`config.mk`:
```
export PLATFORM = ihp-sg13g2
export DESIGN_NAME = ap_ctrl_driver
export DESIGN_NICKNAME = d
export VERILOG_FILES = /design/src/rtl/ap_ctrl_driver.sv
export SDC_FILE = /design/constraint.sdc
export NUM_CORES = 1
export LEC_CHECK = 0
export ABC_AREA = 1
export ABC_CLOCK_PERIOD_IN_PS = 3700
export BUFFER_PORTS_ARGS = -buffer_cell sg13g2_buf_2
export CELL_PAD_IN_SITES_DETAIL_PLACEMENT = 1
export CELL_PAD_IN_SITES_GLOBAL_PLACEMENT = 1
export CORE_AREA = 20 20 211 404
export CTS_BUF_LIST = sg13g2_buf_2
export DETAILED_ROUTE_END_ITERATION = 8
export DIE_AREA = 0 0 231 424
export GPL_TIMING_DRIVEN = 0
export PLACE_DENSITY_LB_ADDON = 0.1
export SETUP_SLACK_MARGIN = 0.1
export SYNTH_ARGS = -nofsm -noshare
export SYNTH_HDL_FRONTEND = slang
export SYNTH_SLANG_ARGS = --single-unit
```
`constraint.sdc`:
```
create_clock -name ap_clk -period 3.7 [get_ports ap_clk]
set_input_delay 0.37 -clock ap_clk [delete_from_list [all_inputs] [get_ports ap_clk]]
set_output_delay 0.37 -clock ap_clk [all_outputs]
set_load 0.03 [all_outputs]
```
`src/rtl/ap_ctrl_driver.sv`:
```
// ap_ctrl_driver: initiator for the HLS ap_ctrl_hs block-level handshake.
// Launches cmd_count transactions with up to MAX_OUT in flight.
// Ports: ap_clk/ap_rst_n, cmd_valid/cmd_ready/cmd_count (run request),
//   child_ap_start/child_ap_ready/child_ap_done (child handshake),
//   busy, lat_valid/lat_cycles/lat_index (per transaction),
//   run_done/total_cycles (per run), err/err_code/err_clr (errors).
module ap_ctrl_driver #(
  parameter int CNT_W   = 32,
  parameter int N_W     = 16,
  parameter int MAX_OUT = 4,
  parameter int TIMEOUT = 65535
) (
  input  logic             ap_clk,
  input  logic             ap_rst_n,
  input  logic             cmd_valid,
  output logic             cmd_ready,
  input  logic [N_W-1:0]   cmd_count,
  output logic             child_ap_start,
  input  logic             child_ap_ready,
  input  logic             child_ap_done,
  output logic             busy,
  output logic             lat_valid,
  output logic [CNT_W-1:0] lat_cycles,
  output logic [N_W-1:0]   lat_index,
  output logic             run_done,
  output logic [CNT_W-1:0] total_cycles,
  output logic             err,
  output logic [1:0]       err_code,
  input  logic             err_clr
);

  localparam int PW = (MAX_OUT > 1) ? $clog2(MAX_OUT) : 1;
  localparam int OW = $clog2(MAX_OUT + 1);
  localparam logic [CNT_W-1:0] ONE_C = 1;
  localparam logic [N_W-1:0]   ONE_N = 1;
  localparam logic [PW-1:0]    ONE_P = 1;

  typedef enum logic [1:0] {
    S_IDLE, S_LAUNCH, S_DRAIN, S_ERR
  } state_t;

  state_t           r_state;
  logic             r_cmd_rdy;
  logic [CNT_W-1:0] r_tstamp;
  logic [CNT_W-1:0] r_t0;
  logic [N_W-1:0]   r_rem;
  logic [N_W-1:0]   r_cnt;
  logic [N_W-1:0]   r_cmpl;
  logic [OW-1:0]    r_out;
  logic [PW-1:0]    r_wr;
  logic [PW-1:0]    r_rd;
  logic [CNT_W-1:0] r_mem [2**PW];
  logic [CNT_W-1:0] r_wd;
  logic             r_start;
  logic             r_lat_v;
  logic [CNT_W-1:0] r_lat_c;
  logic [N_W-1:0]   r_lat_i;
  logic             r_run_done;
  logic [CNT_W-1:0] r_total;
  logic             r_err;
  logic [1:0]       r_ecode;

  logic             w_acc;
  logic             w_dn;
  logic             w_live;
  logic             w_active;
  logic             w_cmd;
  logic             w_spur;
  logic             w_byp;
  logic             w_push;
  logic             w_pop;
  logic             w_cmp;
  logic             w_last;
  logic             w_trip;
  logic [CNT_W-1:0] w_wd_inc;
  logic [CNT_W-1:0] w_lat;
  logic [N_W-1:0]   w_rem_nx;
  logic [OW-1:0]    w_out_nx;
  logic             w_start_nx;
  state_t           w_st_nx;
  logic [1:0]       w_ecode;

  assign w_acc    = r_start & child_ap_ready;
  assign w_dn     = child_ap_done;
  assign w_live   = (r_state != S_ERR);
  assign w_active = (r_state == S_LAUNCH) | (r_state == S_DRAIN);
  assign w_cmd    = cmd_valid & r_cmd_rdy;

  // Done with nothing in flight: either bypass (same-cycle accept)
  // or a protocol violation.
  assign w_spur = w_live & w_dn & (r_out == '0) & ~w_acc;
  assign w_byp  = w_live & w_dn & (r_out == '0) & w_acc;
  assign w_push = w_acc & ~w_byp;
  assign w_pop  = w_live & w_dn & (r_out != '0);
  assign w_cmp  = w_pop | w_byp;
  assign w_last = w_cmp & ((r_cmpl + ONE_N) == r_cnt);
  assign w_lat  = w_byp ? '0 : (r_tstamp - r_mem[r_rd]);

  // r_wd restarts at 1 so err shows TIMEOUT cycles after the last event.
  assign w_wd_inc = r_wd + ONE_C;
  assign w_trip   = w_active & ~w_acc & ~w_dn
                  & (w_wd_inc >= CNT_W'(TIMEOUT));

  assign w_rem_nx = (r_state == S_IDLE) ? cmd_count
                  : (r_rem - N_W'(w_acc));
  assign w_out_nx = r_out + OW'(w_push) - OW'(w_pop);

  always_comb begin
    w_st_nx = r_state;
    w_ecode = 2'd0;
    unique case (r_state)
      S_IDLE: begin
        if (w_spur) begin
          w_st_nx = S_ERR;
          w_ecode = 2'd1;
        end else if (w_cmd && cmd_count != '0) begin
          w_st_nx = S_LAUNCH;
        end
      end
      S_LAUNCH, S_DRAIN: begin
        if (w_spur) begin
          w_st_nx = S_ERR;
          w_ecode = 2'd1;
        end else if (w_last) begin
          w_st_nx = S_IDLE;
        end else if (w_trip) begin
          w_st_nx = S_ERR;
          w_ecode = 2'd2;
        end else if (r_state == S_LAUNCH
                     && w_acc && r_rem == ONE_N) begin
          w_st_nx = S_DRAIN;
        end
      end
      S_ERR: begin
        if (err_clr) w_st_nx = S_IDLE;
      end
      default: w_st_nx = S_IDLE;
    endcase
  end

  // A raised start holds until accepted; a new one needs room in flight.
  assign w_start_nx = (w_st_nx == S_LAUNCH)
    & ((r_start & ~w_acc)
       | ((w_rem_nx != '0) & (w_out_nx < OW'(MAX_OUT))));

  always_ff @(posedge ap_clk or negedge ap_rst_n) begin
    if (!ap_rst_n) begin
      r_state    <= S_IDLE;
      r_cmd_rdy  <= 1'b0;
      r_tstamp   <= '0;
      r_t0       <= '0;
      r_rem      <= '0;
      r_cnt      <= '0;
      r_cmpl     <= '0;
      r_out      <= '0;
      r_wr       <= '0;
      r_rd       <= '0;
      r_wd       <= ONE_C;
      r_start    <= 1'b0;
      r_lat_v    <= 1'b0;
      r_lat_c    <= '0;
      r_lat_i    <= '0;
      r_run_done <= 1'b0;
      r_total    <= '0;
      r_err      <= 1'b0;
      r_ecode    <= 2'd0;
    end else begin
      r_state   <= w_st_nx;
      r_cmd_rdy <= (w_st_nx == S_IDLE);
      r_tstamp  <= r_tstamp + ONE_C;
      r_start   <= w_start_nx;

      if (r_state == S_IDLE && w_cmd) begin
        r_t0   <= r_tstamp;
        r_cnt  <= cmd_count;
        r_cmpl <= '0;
      end else if (w_cmp) begin
        r_cmpl <= r_cmpl + ONE_N;
      end

      if ((r_state == S_IDLE && w_cmd) || w_acc)
        r_rem <= w_rem_nx;

      if (r_state == S_ERR && err_clr) begin
        r_out <= '0;
        r_wr  <= '0;
        r_rd  <= '0;
      end else if (w_live) begin
        r_out <= w_out_nx;
        if (w_push) r_wr <= r_wr + ONE_P;
        if (w_pop)  r_rd <= r_rd + ONE_P;
      end

      if (w_active && !(w_acc || w_dn))
        r_wd <= w_wd_inc;
      else
        r_wd <= ONE_C;

      r_lat_v <= w_cmp;
      if (w_cmp) begin
        r_lat_c <= w_lat;
        r_lat_i <= r_cmpl;
      end

      r_run_done <= 1'b0;
      if (r_state == S_IDLE && w_cmd
          && cmd_count == '0 && !w_spur) begin
        r_run_done <= 1'b1;
        r_total    <= '0;
      end else if (w_last && !w_spur) begin
        r_run_done <= 1'b1;
        r_total    <= r_tstamp - r_t0;
      end

      if (r_state == S_ERR && err_clr) begin
        r_err   <= 1'b0;
        r_ecode <= 2'd0;
      end else if (r_state != S_ERR && w_st_nx == S_ERR) begin
        r_err   <= 1'b1;
        r_ecode <= w_ecode;
      end
    end
  end

  always_ff @(posedge ap_clk) begin
    if (w_live && w_push) r_mem[r_wr] <= r_tstamp;
  end

  assign cmd_ready      = r_cmd_rdy;
  assign child_ap_start = r_start;
  assign busy           = w_active;
  assign lat_valid      = r_lat_v;
  assign lat_cycles     = r_lat_c;
  assign lat_index      = r_lat_i;
  assign run_done       = r_run_done;
  assign total_cycles   = r_total;
  assign err            = r_err;
  assign err_code       = r_ecode;

endmodule

```
==> results by group, run 1 <==
Synthesis
  – Ys flop type: dfrbpq_1
  – Syn Inst Count: 2424
  – Most numerous cell in the Yosys netlist: nand2_1
  – Post-synthesis sequential area ratio: 0.512
  – Post-synthesis sequential element count: 368
  – Ranking of synthesized cells by area: dfrbpq_1 (51%), nand2_1 (9.8%), o21ai_1 (8.5%)
  – Count of cell types in the netlist: 39
  – Synth Area per Inst: 14.5 sq um
  – Yosys warnings: 1
  – Commonest cells in the netlist: nand2_1 (476), dfrbpq_1 (368), o21ai_1 (330)
  – Post-synth top area cell: dfrbpq_1
  – Synth Cell Area: 0.0352 sq mm
  – Share of the synthesized area in the top cell type: 0.512

Global route
  – Total gr overflow: 0
  – Largest net degree at the start of global routing: 17
  – Initial antenna violation count: 3
  – Number of global-route vias before repair: 18100
  – First-pass GRT wire length: 138 mm
  – Global-route usage over all layers: 0.124

Worst setup path
  – Reg2Reg Setup Slack: -0.08 ns
  – Most frequent CP cell: buf_1
  – Worst Path Buf+Inv: 35
  – CP Capture Type: flop
  – Worst path required time: 4.14 ns
  – CP max FO: 8
  – Critical path arrival: 4.22 ns
  – Max incr delay on CP: 0.20 ns
  – CP Class: flop to flop
  – Crit start category: flop
  – Crit-path leading delay family: buffers and inverters
  – Crit-path slowest cell: dfrbpq_2
  – FF-to-FF path depth: 47
  – Critical Path Stages: 47

Die
  – Initial core utilization: 0.489
  – Chip width: 231 microns
  – Ports: 110
  – Core area: 0.0720 sq mm
  – Die Span Y: 424 microns
  – N_taps: 0
  – Site Rows: 100
  – Die area: 0.0979 sq mm

Final layout
  – Layout Utilization: 0.579
  – Multi-input gate area in the final layout: 0.0146 sq mm
  – Area delta synth->final: 18.3%
  – Share of cells above drive strength 1: 0.138
  – Fillers: 5114
  – Layout Nets: 3083
  – Sequential Area: 0.0180 sq mm
  – Diodes inserted: 0

CTS
  – H-tree level count: 4
  – CTS sink count: 368
  – Worst skew pair latency: 0.57 ns
  – CTS clock-pin slew for the worst setup and hold paths: 0.06 ns
  – CTS Root Cell: buf_2
  – Clock buffer depth: 3
  – Num CTS Buffers: 97
  – CTS tree: built

STA
  – Maximum clock frequency: 265 MHz
  – Minimum clock period: 3.78 ns
  – Worst-Margin Slew: 0.367 ns
  – Slack of the critical path: -0.0755 ns
  – Final setup viols: 1
  – RSZ-0062 raised after global routing: yes
  – Skew final: 0.0435 ns
  – Relative slew margins: 0.854
  – Endpoints failing hold: 0
  – Max Slew Vio Count: 0
  – Tcrit/Tclk final: 1.02
  – Max-fanout violation count: 1

Routing
  – Initial DRC Count: 1192
  – DRT Pass-1 Iters: 5
  – Wl on Metal2: 56.0 mm
  – Metal4 wire len: 5.50 mm
  – Drt total wl: 95.2 mm
  – Vias: 19000
  – Metal3 WL: 33.7 mm
  – Routed WL per cell: 30.7 microns
  – DR DRC count: 0
  – Post-route ant nets: 0
  – DR vias/cell: 6.14
  – Uppermost layer routed: Metal5

Power and ir drop
  – Leak: 1770 nW
  – Tot Pwr: 12.8 mW
  – Peak supply drop: 17500 uV
  – Power density over cell area: 308 mW/mm^2

Min path
  – Worst Hold Depth: 4
  – Hold Crit Class: input port to flop

Flow run
  – Max Cap Violations: 0

Status
  – Status: finished, violations left
  – Failing checks: max-fanout violations, negative setup slack

Placement
  – Routability cong.: 0.510
  – Port-buffer cells: 109
  – Dpl hpwl: 73.6 mm
[sequential cells by signal, indices dropped and copies added, names as in the netlist, 3 cells and up]
signal / cells
lat_cycles: 32
total_cycles: 32
r_wd: 32
r_rem: 16
r_out: 3
r_t0: 32
r_cnt: 16
r_cmpl: 16
r_tstamp: 32
r_mem: 128
lat_index: 16
[kinds of logic (layout without fill, tap and decap cells)]
kind of cell | after synthesis | count (layout) | synth area share
buffers and inverters | 428 | 979 | 0.0833
AOI/OAI and AO/OA | 562 | 562 | 0.146
DFF | 368 | 368 | 0.512
xor gates and xnor gates | 88 | 88 | 0.0362
and+or+nand+nor | 971 | 971 | 0.219
other | 1 | 128 | 0.000206
muxes | 6 | 6 | 0.00309
[worst reg2reg max path, delay by kind of cell, from the launching register on]
family,cells,stage delay [ns]
DFF,1,0.20
and+or+nand+nor,10,0.74
buffers and inverters,35,2.47
AOI/OAI and AO/OA,2,0.22
[routing by layer]
layer / GRT usage / vias to the layer above
Metal5: 0.000280 / -
Metal4: 0.00662 / 6
Metal3: 0.154 / 596
Metal2: 0.359 / 9167
Metal1: - / 9262
[layout by cell type, fill, tap and decap left out, types with 23 or more instances in the layout]
master,synthesis,routed
buf_2,24,230
nor2_1,232,213
nor2_2,7,26
buf_8,10,31
buf_1,100,343
o21ai_1,330,330
xnor2_1,77,77
nand2_1,476,428
and2_1,23,23
tiehi,1,128
nand2_2,11,59
a21oi_1,210,206
nand3_1,95,95
inv_1,279,306
dfrbpq_1,368,362
nor2b_1,38,34
[path summary, 6_finish.rpt]
kind / start / end
setup / recovery: r_rd[0] / lat_cycles[11]
hold / removal: child_ap_done / r_wr[0]
setup reg to reg: r_rd[0] / lat_cycles[11]
hold reg to reg: lat_cycles[6] / lat_cycles[6]
max in group asynchronous: ap_rst_n / r_t0[9]
min in group asynchronous: ap_rst_n / lat_cycles[6]
[where the power goes]
part	internal, mW	switching [mW]	total (mW)
logic	1.72	2.75	4.48
clock network	0.555	1.04	1.60
registers	6.48	0.298	6.77
[repair_timing]
action                                  4_1_cts  5_1_grt
pin swaps                                    16       47
hold buffers                                 10        8
endpoints found under the hold margin        10        8
endpoints found under the setup margin       59       49
setup buffers                                44      105
gates resized for setup                      90      106
[final cells by class]
| cell class | instances | share of cell area |
|---|---|---|
| repair buffers | 411 | 0.0908 |
| multi-input cells | 1627 | 0.350 |
| tie cells | 128 | 0.0223 |
| plain buffers | 141 | 0.0385 |
| clock buffers | 97 | 0.0211 |
| flip-flops and latches | 368 | 0.433 |
| inverters | 287 | 0.0385 |
| clock inverters | 43 | 0.00601 |
[through the flow]
| step | setup TNS [ns] | cell area, sq um | std cells | hold WS [ns] | setup slack [ns] |
|---|---|---|---|---|---|
| final | -0.0755 | 41700 | 3102 | 0.159 | -0.0755 |
| after global routing | -0.609 | 41700 | 3102 | 0.0652 | -0.290 |
| after CTS | 0 | 40200 | 2989 | 0.00175 | 0.0680 |
| after detailed placement | -27.83 | 38100 | 2795 | 0.281 | -2.21 |
| after global placement | -3.13 | 37100 | 2660 | 0.277 | -0.236 |
| after floorplan | 0 | 36200 | 2551 | 0.268 | 0.622 |
Note: power is estimated with default switching activity, not from simulation.
==> run 2, diff against run 1 <==
--- a/config.mk
+++ b/config.mk
@@ -5,7 +5,7 @@
 export SDC_FILE = /design/constraint.sdc
 export NUM_CORES = 1
 export LEC_CHECK = 0
-export ABC_AREA = 1
+export ABC_AREA = 0
 export ABC_CLOCK_PERIOD_IN_PS = 3700
 export BUFFER_PORTS_ARGS = -buffer_cell sg13g2_buf_2
 export CELL_PAD_IN_SITES_DETAIL_PLACEMENT = 1
==> run 2 against run 1 <==
  * Global-route usage is 0.28 points lower
  * The run ends with max-fanout violations unresolved
  * Sequential power is 2% lower
  * Synthesized area is 4.4% higher
  * Via count is 8.3% lower
==> results by group, run 2 <==
Final layout
  – Top reg by flops: r_mem
  – Share of cells above drive strength 1: 0.101 (-0.0370)
  – Most common cell after layout, fill and taps aside: dfrbpq_1
  – Max reg flops: 128 (unchanged)
  – Area delta synth->final: 11.5%
  – Diodes inserted: 0 (unchanged)
  – Layout Nets: 2691 (-13%)
  – Most frequent cells in the layout: dfrbpq_1 (368), buf_1 (326), nand2_1 (269)

Synthesis
  – Simple-Gate Fraction of Synth Area: 0.178 (-0.0409)
  – Post-synth top area cell: dfrbpq_1
  – Commonest cells in the netlist: dfrbpq_1 (368), nand2_1 (269), o21ai_1 (220)
  – Ranking of synthesized cells by area: dfrbpq_1 (49%), o21ai_1 (5.4%), nand2_1 (5.3%)
  – Post-synthesis compound-gate area fraction: 0.106 (-0.0400)
  – Most numerous cell in the Yosys netlist: dfrbpq_1
  – Count of cell types in the netlist: 39 (unchanged)
  – Share of the synthesized area in the top cell type: 0.490 (-0.0216)
  – Largest family of logic cells by synthesized area: simple AND/OR/NAND/NOR gates
  – Mux cell area share after synthesis: 0.0819 (+0.0788)
  – Post-synthesis sequential element count: 368 (unchanged)
  – Yosys warnings: 1 (unchanged)
  – Syn Inst Count: 2181 (-10%)
  – XOR/XNOR Fraction of Synth Area: 0.0757 (+0.0395)
  – Ys flop type: dfrbpq_1
  – Post-synthesis sequential area ratio: 0.490 (-0.0216)
  – Synth Area per Inst: 16.9 sq um (+16%)
  – Synth Cell Area: 0.0368 sq mm (+4.4%)

Power and ir drop
  – Leak: 1880 nW (+6.0%)
  – Peak supply drop: 7640 uV (-56%)
  – Power density over cell area: 302 mW/mm^2 (-1.9%)

CTS
  – CTS Root Cell: buf_2
  – H-tree level count: 4 (unchanged)
  – CTS clock-pin slew for the worst setup and hold paths: 0.07 ns (about the same)
  – CTS tree: built
  – Num CTS Buffers: 96 (-1.0%)
  – Worst skew pair latency: 0.58 ns (about the same)
  – Clock buffer depth: 3 (unchanged)
  – CTS sink count: 368 (unchanged)

STA
  – Minimum clock period: 3.41 ns (-0.364 ns)
  – Relative slew margins: 0.795 (-0.0586)
  – Final setup viols: 0 (-1)
  – Hold slack: 0.0952 ns (-0.0634 ns)
  – Tcrit/Tclk final: 0.922 (-0.0983)
  – Skew final: 0.0471 ns (+0.00360 ns)
  – Maximum clock frequency: 293 MHz (+11%)
  – Worst-Margin Slew: 0.514 ns (+0.147 ns)
  – Max-fanout violation count: 1 (unchanged)
  – Max Slew Vio Count: 0 (unchanged)
  – RSZ-0062 raised after global routing: no
  – Endpoints failing hold: 0 (unchanged)
  – Slack of the critical path: 0.288 ns (+0.364 ns)

Worst setup path
  – Crit start category: flop
  – Worst path required time: 4.14 ns (about the same)
  – Worst r2r src: r_rd[0]
  – CP max FO: 8 (unchanged)
  – CP Capture Type: flop
  – Reg2Reg Setup Slack: 0.29 ns (+0.36 ns)
  – FF-to-FF path depth: 17 (-64%)
  – Last element of the critical path: lat_cycles[25]
  – Critical path arrival: 3.85 ns (-0.37 ns)
  – FF-to-FF End: lat_cycles[25]
  – CP startpoint: r_rd[0]
  – CP Class: flop to flop

Global route
  – Global-route usage over all layers: 0.121 (-0.00277)
  – Largest net degree at the start of global routing: 17 (unchanged)
  – Number of global-route vias before repair: 17300 (-4.5%)
  – Initial antenna violation count: 2 (-1)
  – First-pass GRT wire length: 134 mm (-2.9%)
  – Total gr overflow: 0 (unchanged)

Routing
  – Initial DRC Count: 1138 (-4.5%)
  – DR vias/cell: 6.48 (+5.6%)
  – Drt total wl: 90.7 mm (-4.8%)
  – Vias: 17500 (-8.3%)
  – DRT Pass-1 Iters: 5 (unchanged)
  – Post-route ant nets: 0 (unchanged)
  – Routed WL per cell: 33.6 microns (+9.6%)
  – DR DRC count: 0 (unchanged)

Status
  – Status: finished, violations left
  – Failing checks: max-fanout violations

Die
  – Die Span Y: 424 microns (unchanged)
  – Chip width: 231 microns (unchanged)
  – Site Rows: 100 (unchanged)
  – Initial core utilization: 0.511 (+0.0216)
  – Ports: 110 (unchanged)
  – Core area: 0.0720 sq mm (unchanged)
  – N_taps: 0 (unchanged)
  – Die area: 0.0979 sq mm (unchanged)

Placement
  – Dpl hpwl: 73.1 mm (-0.73%)
  – Routability cong.: 0.525 (+3.0%)
  – Port-buffer cells: 108 (-0.92%)
  – Pre-CTS WS: -0.361 ns (+1.85 ns)

Flow run
  – Max Cap Violations: 0 (unchanged)

Min path
  – Hold Crit Class: input port to flop
[run 2: final cells by class]
type | count | area, sq um
sequential | 368 | 18000
fill | 4784 | 31000
inverter | 84 | 459
buffer | 239 | 2030
multi-input combinational | 1489 | 16300
tie | 128 | 929
clock inverter | 27 | 158
timing repair buffer | 263 | 2270
clock buffer | 97 | 880
[run 2: worst min path at each step]
stage	start	end	slack (ns)	cells after the start
floorplan	r_mem[1][10]	r_mem[1][10]	0.26	2
global placement	r_mem[2][18]	r_mem[2][18]	0.27	2
detailed placement	lat_index[10]	lat_index[10]	0.28	2
CTS	cmd_count[13]	r_cnt[13]	0.002	2
global route	child_ap_ready	child_ap_start	0.03	4
finish	child_ap_ready	child_ap_start	0.1	4
[run 2: through the flow]
step | util | instances | power [mW] | TNS, ns | instance area (sq um)
after CTS | 0.566 | 2680 | 12.4 | 0 | 40800
after detailed placement | 0.551 | 2554 | 10.9 | -1.98 | 39700
after floorplan | - | 2308 | 9.53 | 0 | 37700
final | 0.570 | 2695 | 12.4 | 0 | 41000
after global routing | 0.570 | 2695 | 13.0 | 0 | 41000
after global placement | 0.537 | 2416 | 10.6 | -3.46 | 38700
[run 2: cell families (layout without fill, tap and decap cells)]
logic type	after synthesis	in the layout
compound gates	399	399
xor+xnor	192	192
other cells	1	128
mux	132	132
flops	368	368
buf+inv	323	710
simple gates	766	766
[run 2: critical path, cell delays in order (launching register included)]
cell and delay (ns):
dfrbpq_1 0.20, buf_8 0.09, buf_2 0.25, buf_8 0.15, buf_2 0.24, buf_2 0.19
buf_2 0.28, mux4_1 0.33, nand2b_1 0.07, nand2_1 0.12, nor4_2 0.20, o21ai_1 0.17
a21oi_1 0.18, a221oi_1 0.19, nor4_1 0.27, nor3_2 0.13, or4_1 0.18, nand4_1 0.05
[run 2: routing by layer]
metal   share of wire  wire [microns]  global-route usage  vias to the layer above
Metal5        0.00018              16                   0                        -
Metal4          0.076            6890              0.0191                        4
Metal3           0.33           30300               0.140                      588
Metal2           0.59           53400               0.352                     8334
Metal1              -               -                   -                     8533
[run 2: repair_timing]
item,in CTS,in global routing
setup endpoints to repair,14,7
hold buffers,2,15
setup buffers,0,0
gates resized for setup,3,3
hold endpoints to repair,2,23
[run 2: power breakdown]
group          internal, mW  total, mW  switching (mW)
registers              6.36       6.65           0.295
logic                  1.77       4.19            2.42
clock network         0.539       1.57            1.02
total                  8.67       12.4            3.74
==> run 3, diff against run 2 <==
--- a/config.mk
+++ b/config.mk
@@ -16,7 +16,7 @@
 export DIE_AREA = 0 0 231 424
 export GPL_TIMING_DRIVEN = 0
 export PLACE_DENSITY_LB_ADDON = 0.1
-export SETUP_SLACK_MARGIN = 0.1
+export SETUP_SLACK_MARGIN = 0.4
 export SYNTH_ARGS = -nofsm -noshare
 export SYNTH_HDL_FRONTEND = slang
 export SYNTH_SLANG_ARGS = --single-unit
==> run 3 against run 2 <==
  * Critical endpoint is now r_tstamp[31]
  * The run still ends with max-fanout violations unresolved
  * Setup slack improved by 0.33 ns
  * Via count decreased by 0.23%
  * Cell count increased by 0.22%
==> results by group, run 3 (synthesis gave the netlist of run 2 again) <==
Final layout
  – Most frequent cells in the layout: dfrbpq_1 (368), buf_1 (327), nand2_1 (269)
  – Top reg by flops: r_mem
  – Most common cell after layout, fill and taps aside: dfrbpq_1
  – Max reg flops: 128 (unchanged)
  – Fillers: 4779 (-0.10%)
  – Diodes inserted: 0 (unchanged)
  – Area delta synth->final: 11.8%
  – Layout Nets: 2697 (+0.22%)
  – Design area: 0.0411 sq mm (+0.22%)
  – Share of cells above drive strength 1: 0.104 (+0.00237)

Routing
  – DR vias/cell: 6.45 (-0.46%)
  – Post-route ant nets: 0 (unchanged)
  – Routed WL per cell: 33.6 microns (-0.16%)
  – Initial DRC Count: 1161 (+2.0%)
  – DRT Pass-1 Iters: 5 (unchanged)
  – Vias: 17400 (-0.23%)
  – DR DRC count: 0 (unchanged)
  – Drt total wl: 90.7 mm (about the same)

Die
  – N_taps: 0 (unchanged)
  – Site Rows: 100 (unchanged)
  – Initial core utilization: 0.511 (unchanged)
  – Core area: 0.0720 sq mm (unchanged)
  – Die area: 0.0979 sq mm (unchanged)
  – Ports: 110 (unchanged)
  – Die Span Y: 424 microns (unchanged)
  – Chip width: 231 microns (unchanged)

Placement
  – Port-buffer cells: 108 (unchanged)
  – Dpl hpwl: 73.1 mm (unchanged)
  – Routability cong.: 0.525 (unchanged)
  – Area after DPL: 0.0397 sq mm (unchanged)

Global route
  – Initial antenna violation count: 2 (unchanged)
  – Global-route usage over all layers: 0.121 (about the same)
  – First-pass GRT wire length: 134 mm (about the same)
  – Total gr overflow: 0 (unchanged)
  – Largest net degree at the start of global routing: 17 (unchanged)
  – Number of global-route vias before repair: 17300 (+0.029%)

STA
  – Total negative slack: 0 ns (unchanged)
  – Worst-Margin Slew: 0.522 ns (+0.00804 ns)
  – Maximum clock frequency: 325 MHz (+11%)
  – Max-fanout violation count: 1 (unchanged)
  – Final setup viols: 0 (unchanged)
  – Relative slew margins: 0.792 (-0.00320)
  – Minimum clock period: 3.08 ns (-0.332 ns)
  – Skew final: 0.0419 ns (-0.00528 ns)
  – Max Slew Vio Count: 0 (unchanged)
  – RSZ-0062 raised after global routing: no
  – Endpoints failing hold: 0 (unchanged)
  – Tcrit/Tclk final: 0.832 (-0.0896)

Worst setup path
  – CP Class: flop to flop
  – Crit-path leading delay family: simple AND/OR/NAND/NOR gates
  – Critical path arrival: 3.52 ns (-0.33 ns)
  – Worst path required time: 4.14 ns (about the same)
  – Worst Path Buf+Inv: 8 (+2)
  – Most frequent CP cell: buf_8
  – CP max FO: 8 (unchanged)
  – Crit start category: flop
  – Crit-path slowest cell: nand4_1
  – CP Capture Type: flop
  – Worst-path cell chain: buf_16 -> buf_1 -> and4_1 -> buf_8 -> and4_1 -> buf_8 -> and4_1 -> buf_8 -> nand4_1 -> nor4_2 -> nand4_1 -> buf_2 -> nor2_2 -> and2_2 -> and2_2 -> buf_8 -> and2_2 -> buf_8 -> nand4_1 -> xnor2_1
  – Max incr delay on CP: 0.27 ns (-0.06 ns)
  – Reg2Reg Setup Slack: 0.62 ns (+0.33 ns)

Min path
  – Hold Crit Class: input port to flop

Flow run
  – Max Cap Violations: 0 (unchanged)

CTS
  – Worst skew pair latency: 0.58 ns (about the same)
  – H-tree level count: 4 (unchanged)
  – CTS sink count: 368 (unchanged)
  – Clock buffer depth: 3 (unchanged)
  – CTS tree: built
  – Num CTS Buffers: 96 (unchanged)
  – CTS clock-pin slew for the worst setup and hold paths: 0.06 ns (about the same)
  – CTS Root Cell: buf_2

Power and ir drop
  – Leak: 1870 nW (-0.21%)
  – Peak supply drop: 7620 uV (-0.28%)
  – Power density over cell area: 302 mW/mm^2 (about the same)
  – Tot Pwr: 12.4 mW (+0.17%)

Status
  – Status: finished, violations left
  – Failing checks: max-fanout violations
==> run 3: changes by cell type in the layout (fill, tap and decap cells not counted), sizes merged <==
cell  change
buf       +6
==> run 3: final cells by class <==
type,count,area (sq um),area share
inverters,84,459,0.0112
repair buffers,269,2340,0.0570
flip-flops and latches,368,18000,0.438
plain buffers,239,2030,0.0493
clock buffers,97,880,0.0214
tie cells,128,929,0.0226
multi-input cells,1489,16300,0.396
clock inverters,27,158,0.00384
==> run 3: final timing paths <==
| check | startpoint | endpoint | cells past startpoint |
|---|---|---|---|
| max in group asynchronous | ap_rst_n | r_tstamp[30] | 6 |
| worst max-delay path | r_tstamp[1] | r_tstamp[31] | 20 |
| min in group asynchronous | ap_rst_n | total_cycles[22] | 3 |
| worst min register to register | lat_index[10] | lat_index[10] | 2 |
| worst max register to register | r_tstamp[1] | r_tstamp[31] | 20 |
| worst min-delay path | child_ap_ready | child_ap_start | 4 |
==> run 3: layer usage <==
metal | GRT usage | vias to the layer above | share of wire | wire length (microns)
Metal1 | - | 8542 | - | -
Metal2 | 0.350 | 8278 | 0.58 | 52900
Metal3 | 0.141 | 594 | 0.34 | 30400
Metal4 | 0.0209 | 4 | 0.082 | 7410
Metal5 | 0 | - | 0.00017 | 15
==> run 3: timing repair <==
action	4_1_cts	5_1_grt
endpoints found under the setup margin	22	32
pin swaps	0	5
gates resized for setup	7	8
setup buffers	0	6
endpoints found under the hold margin	2	24
hold buffers	2	15
==> run 3: through the flow <==
step | hold slack [ns] | util | worst slack, ns | cells
after floorplan | 0.262 | - | 1.21 | 2308
after CTS | 0.00213 | 0.566 | 0.464 | 2680
after global placement | 0.271 | 0.537 | -0.0635 | 2416
after global routing | 0.0229 | 0.571 | 0.414 | 2701
final | 0.101 | 0.571 | 0.620 | 2701
after detailed placement | 0.276 | 0.551 | -0.361 | 2554
==> run 3: power breakdown <==
part           internal [mW]  total (mW)  switching [mW]
sequential              6.36        6.65           0.293
clock                  0.540        1.57            1.03
combinational           1.79        4.21            2.42
total                   8.69        12.4            3.74
==> run 3: tightest hold or removal path, stage by stage <==
cell	delay, ns
buf_2	0.08
inv_1	0.04
a22oi_1	0.10
nor3_1	0.05
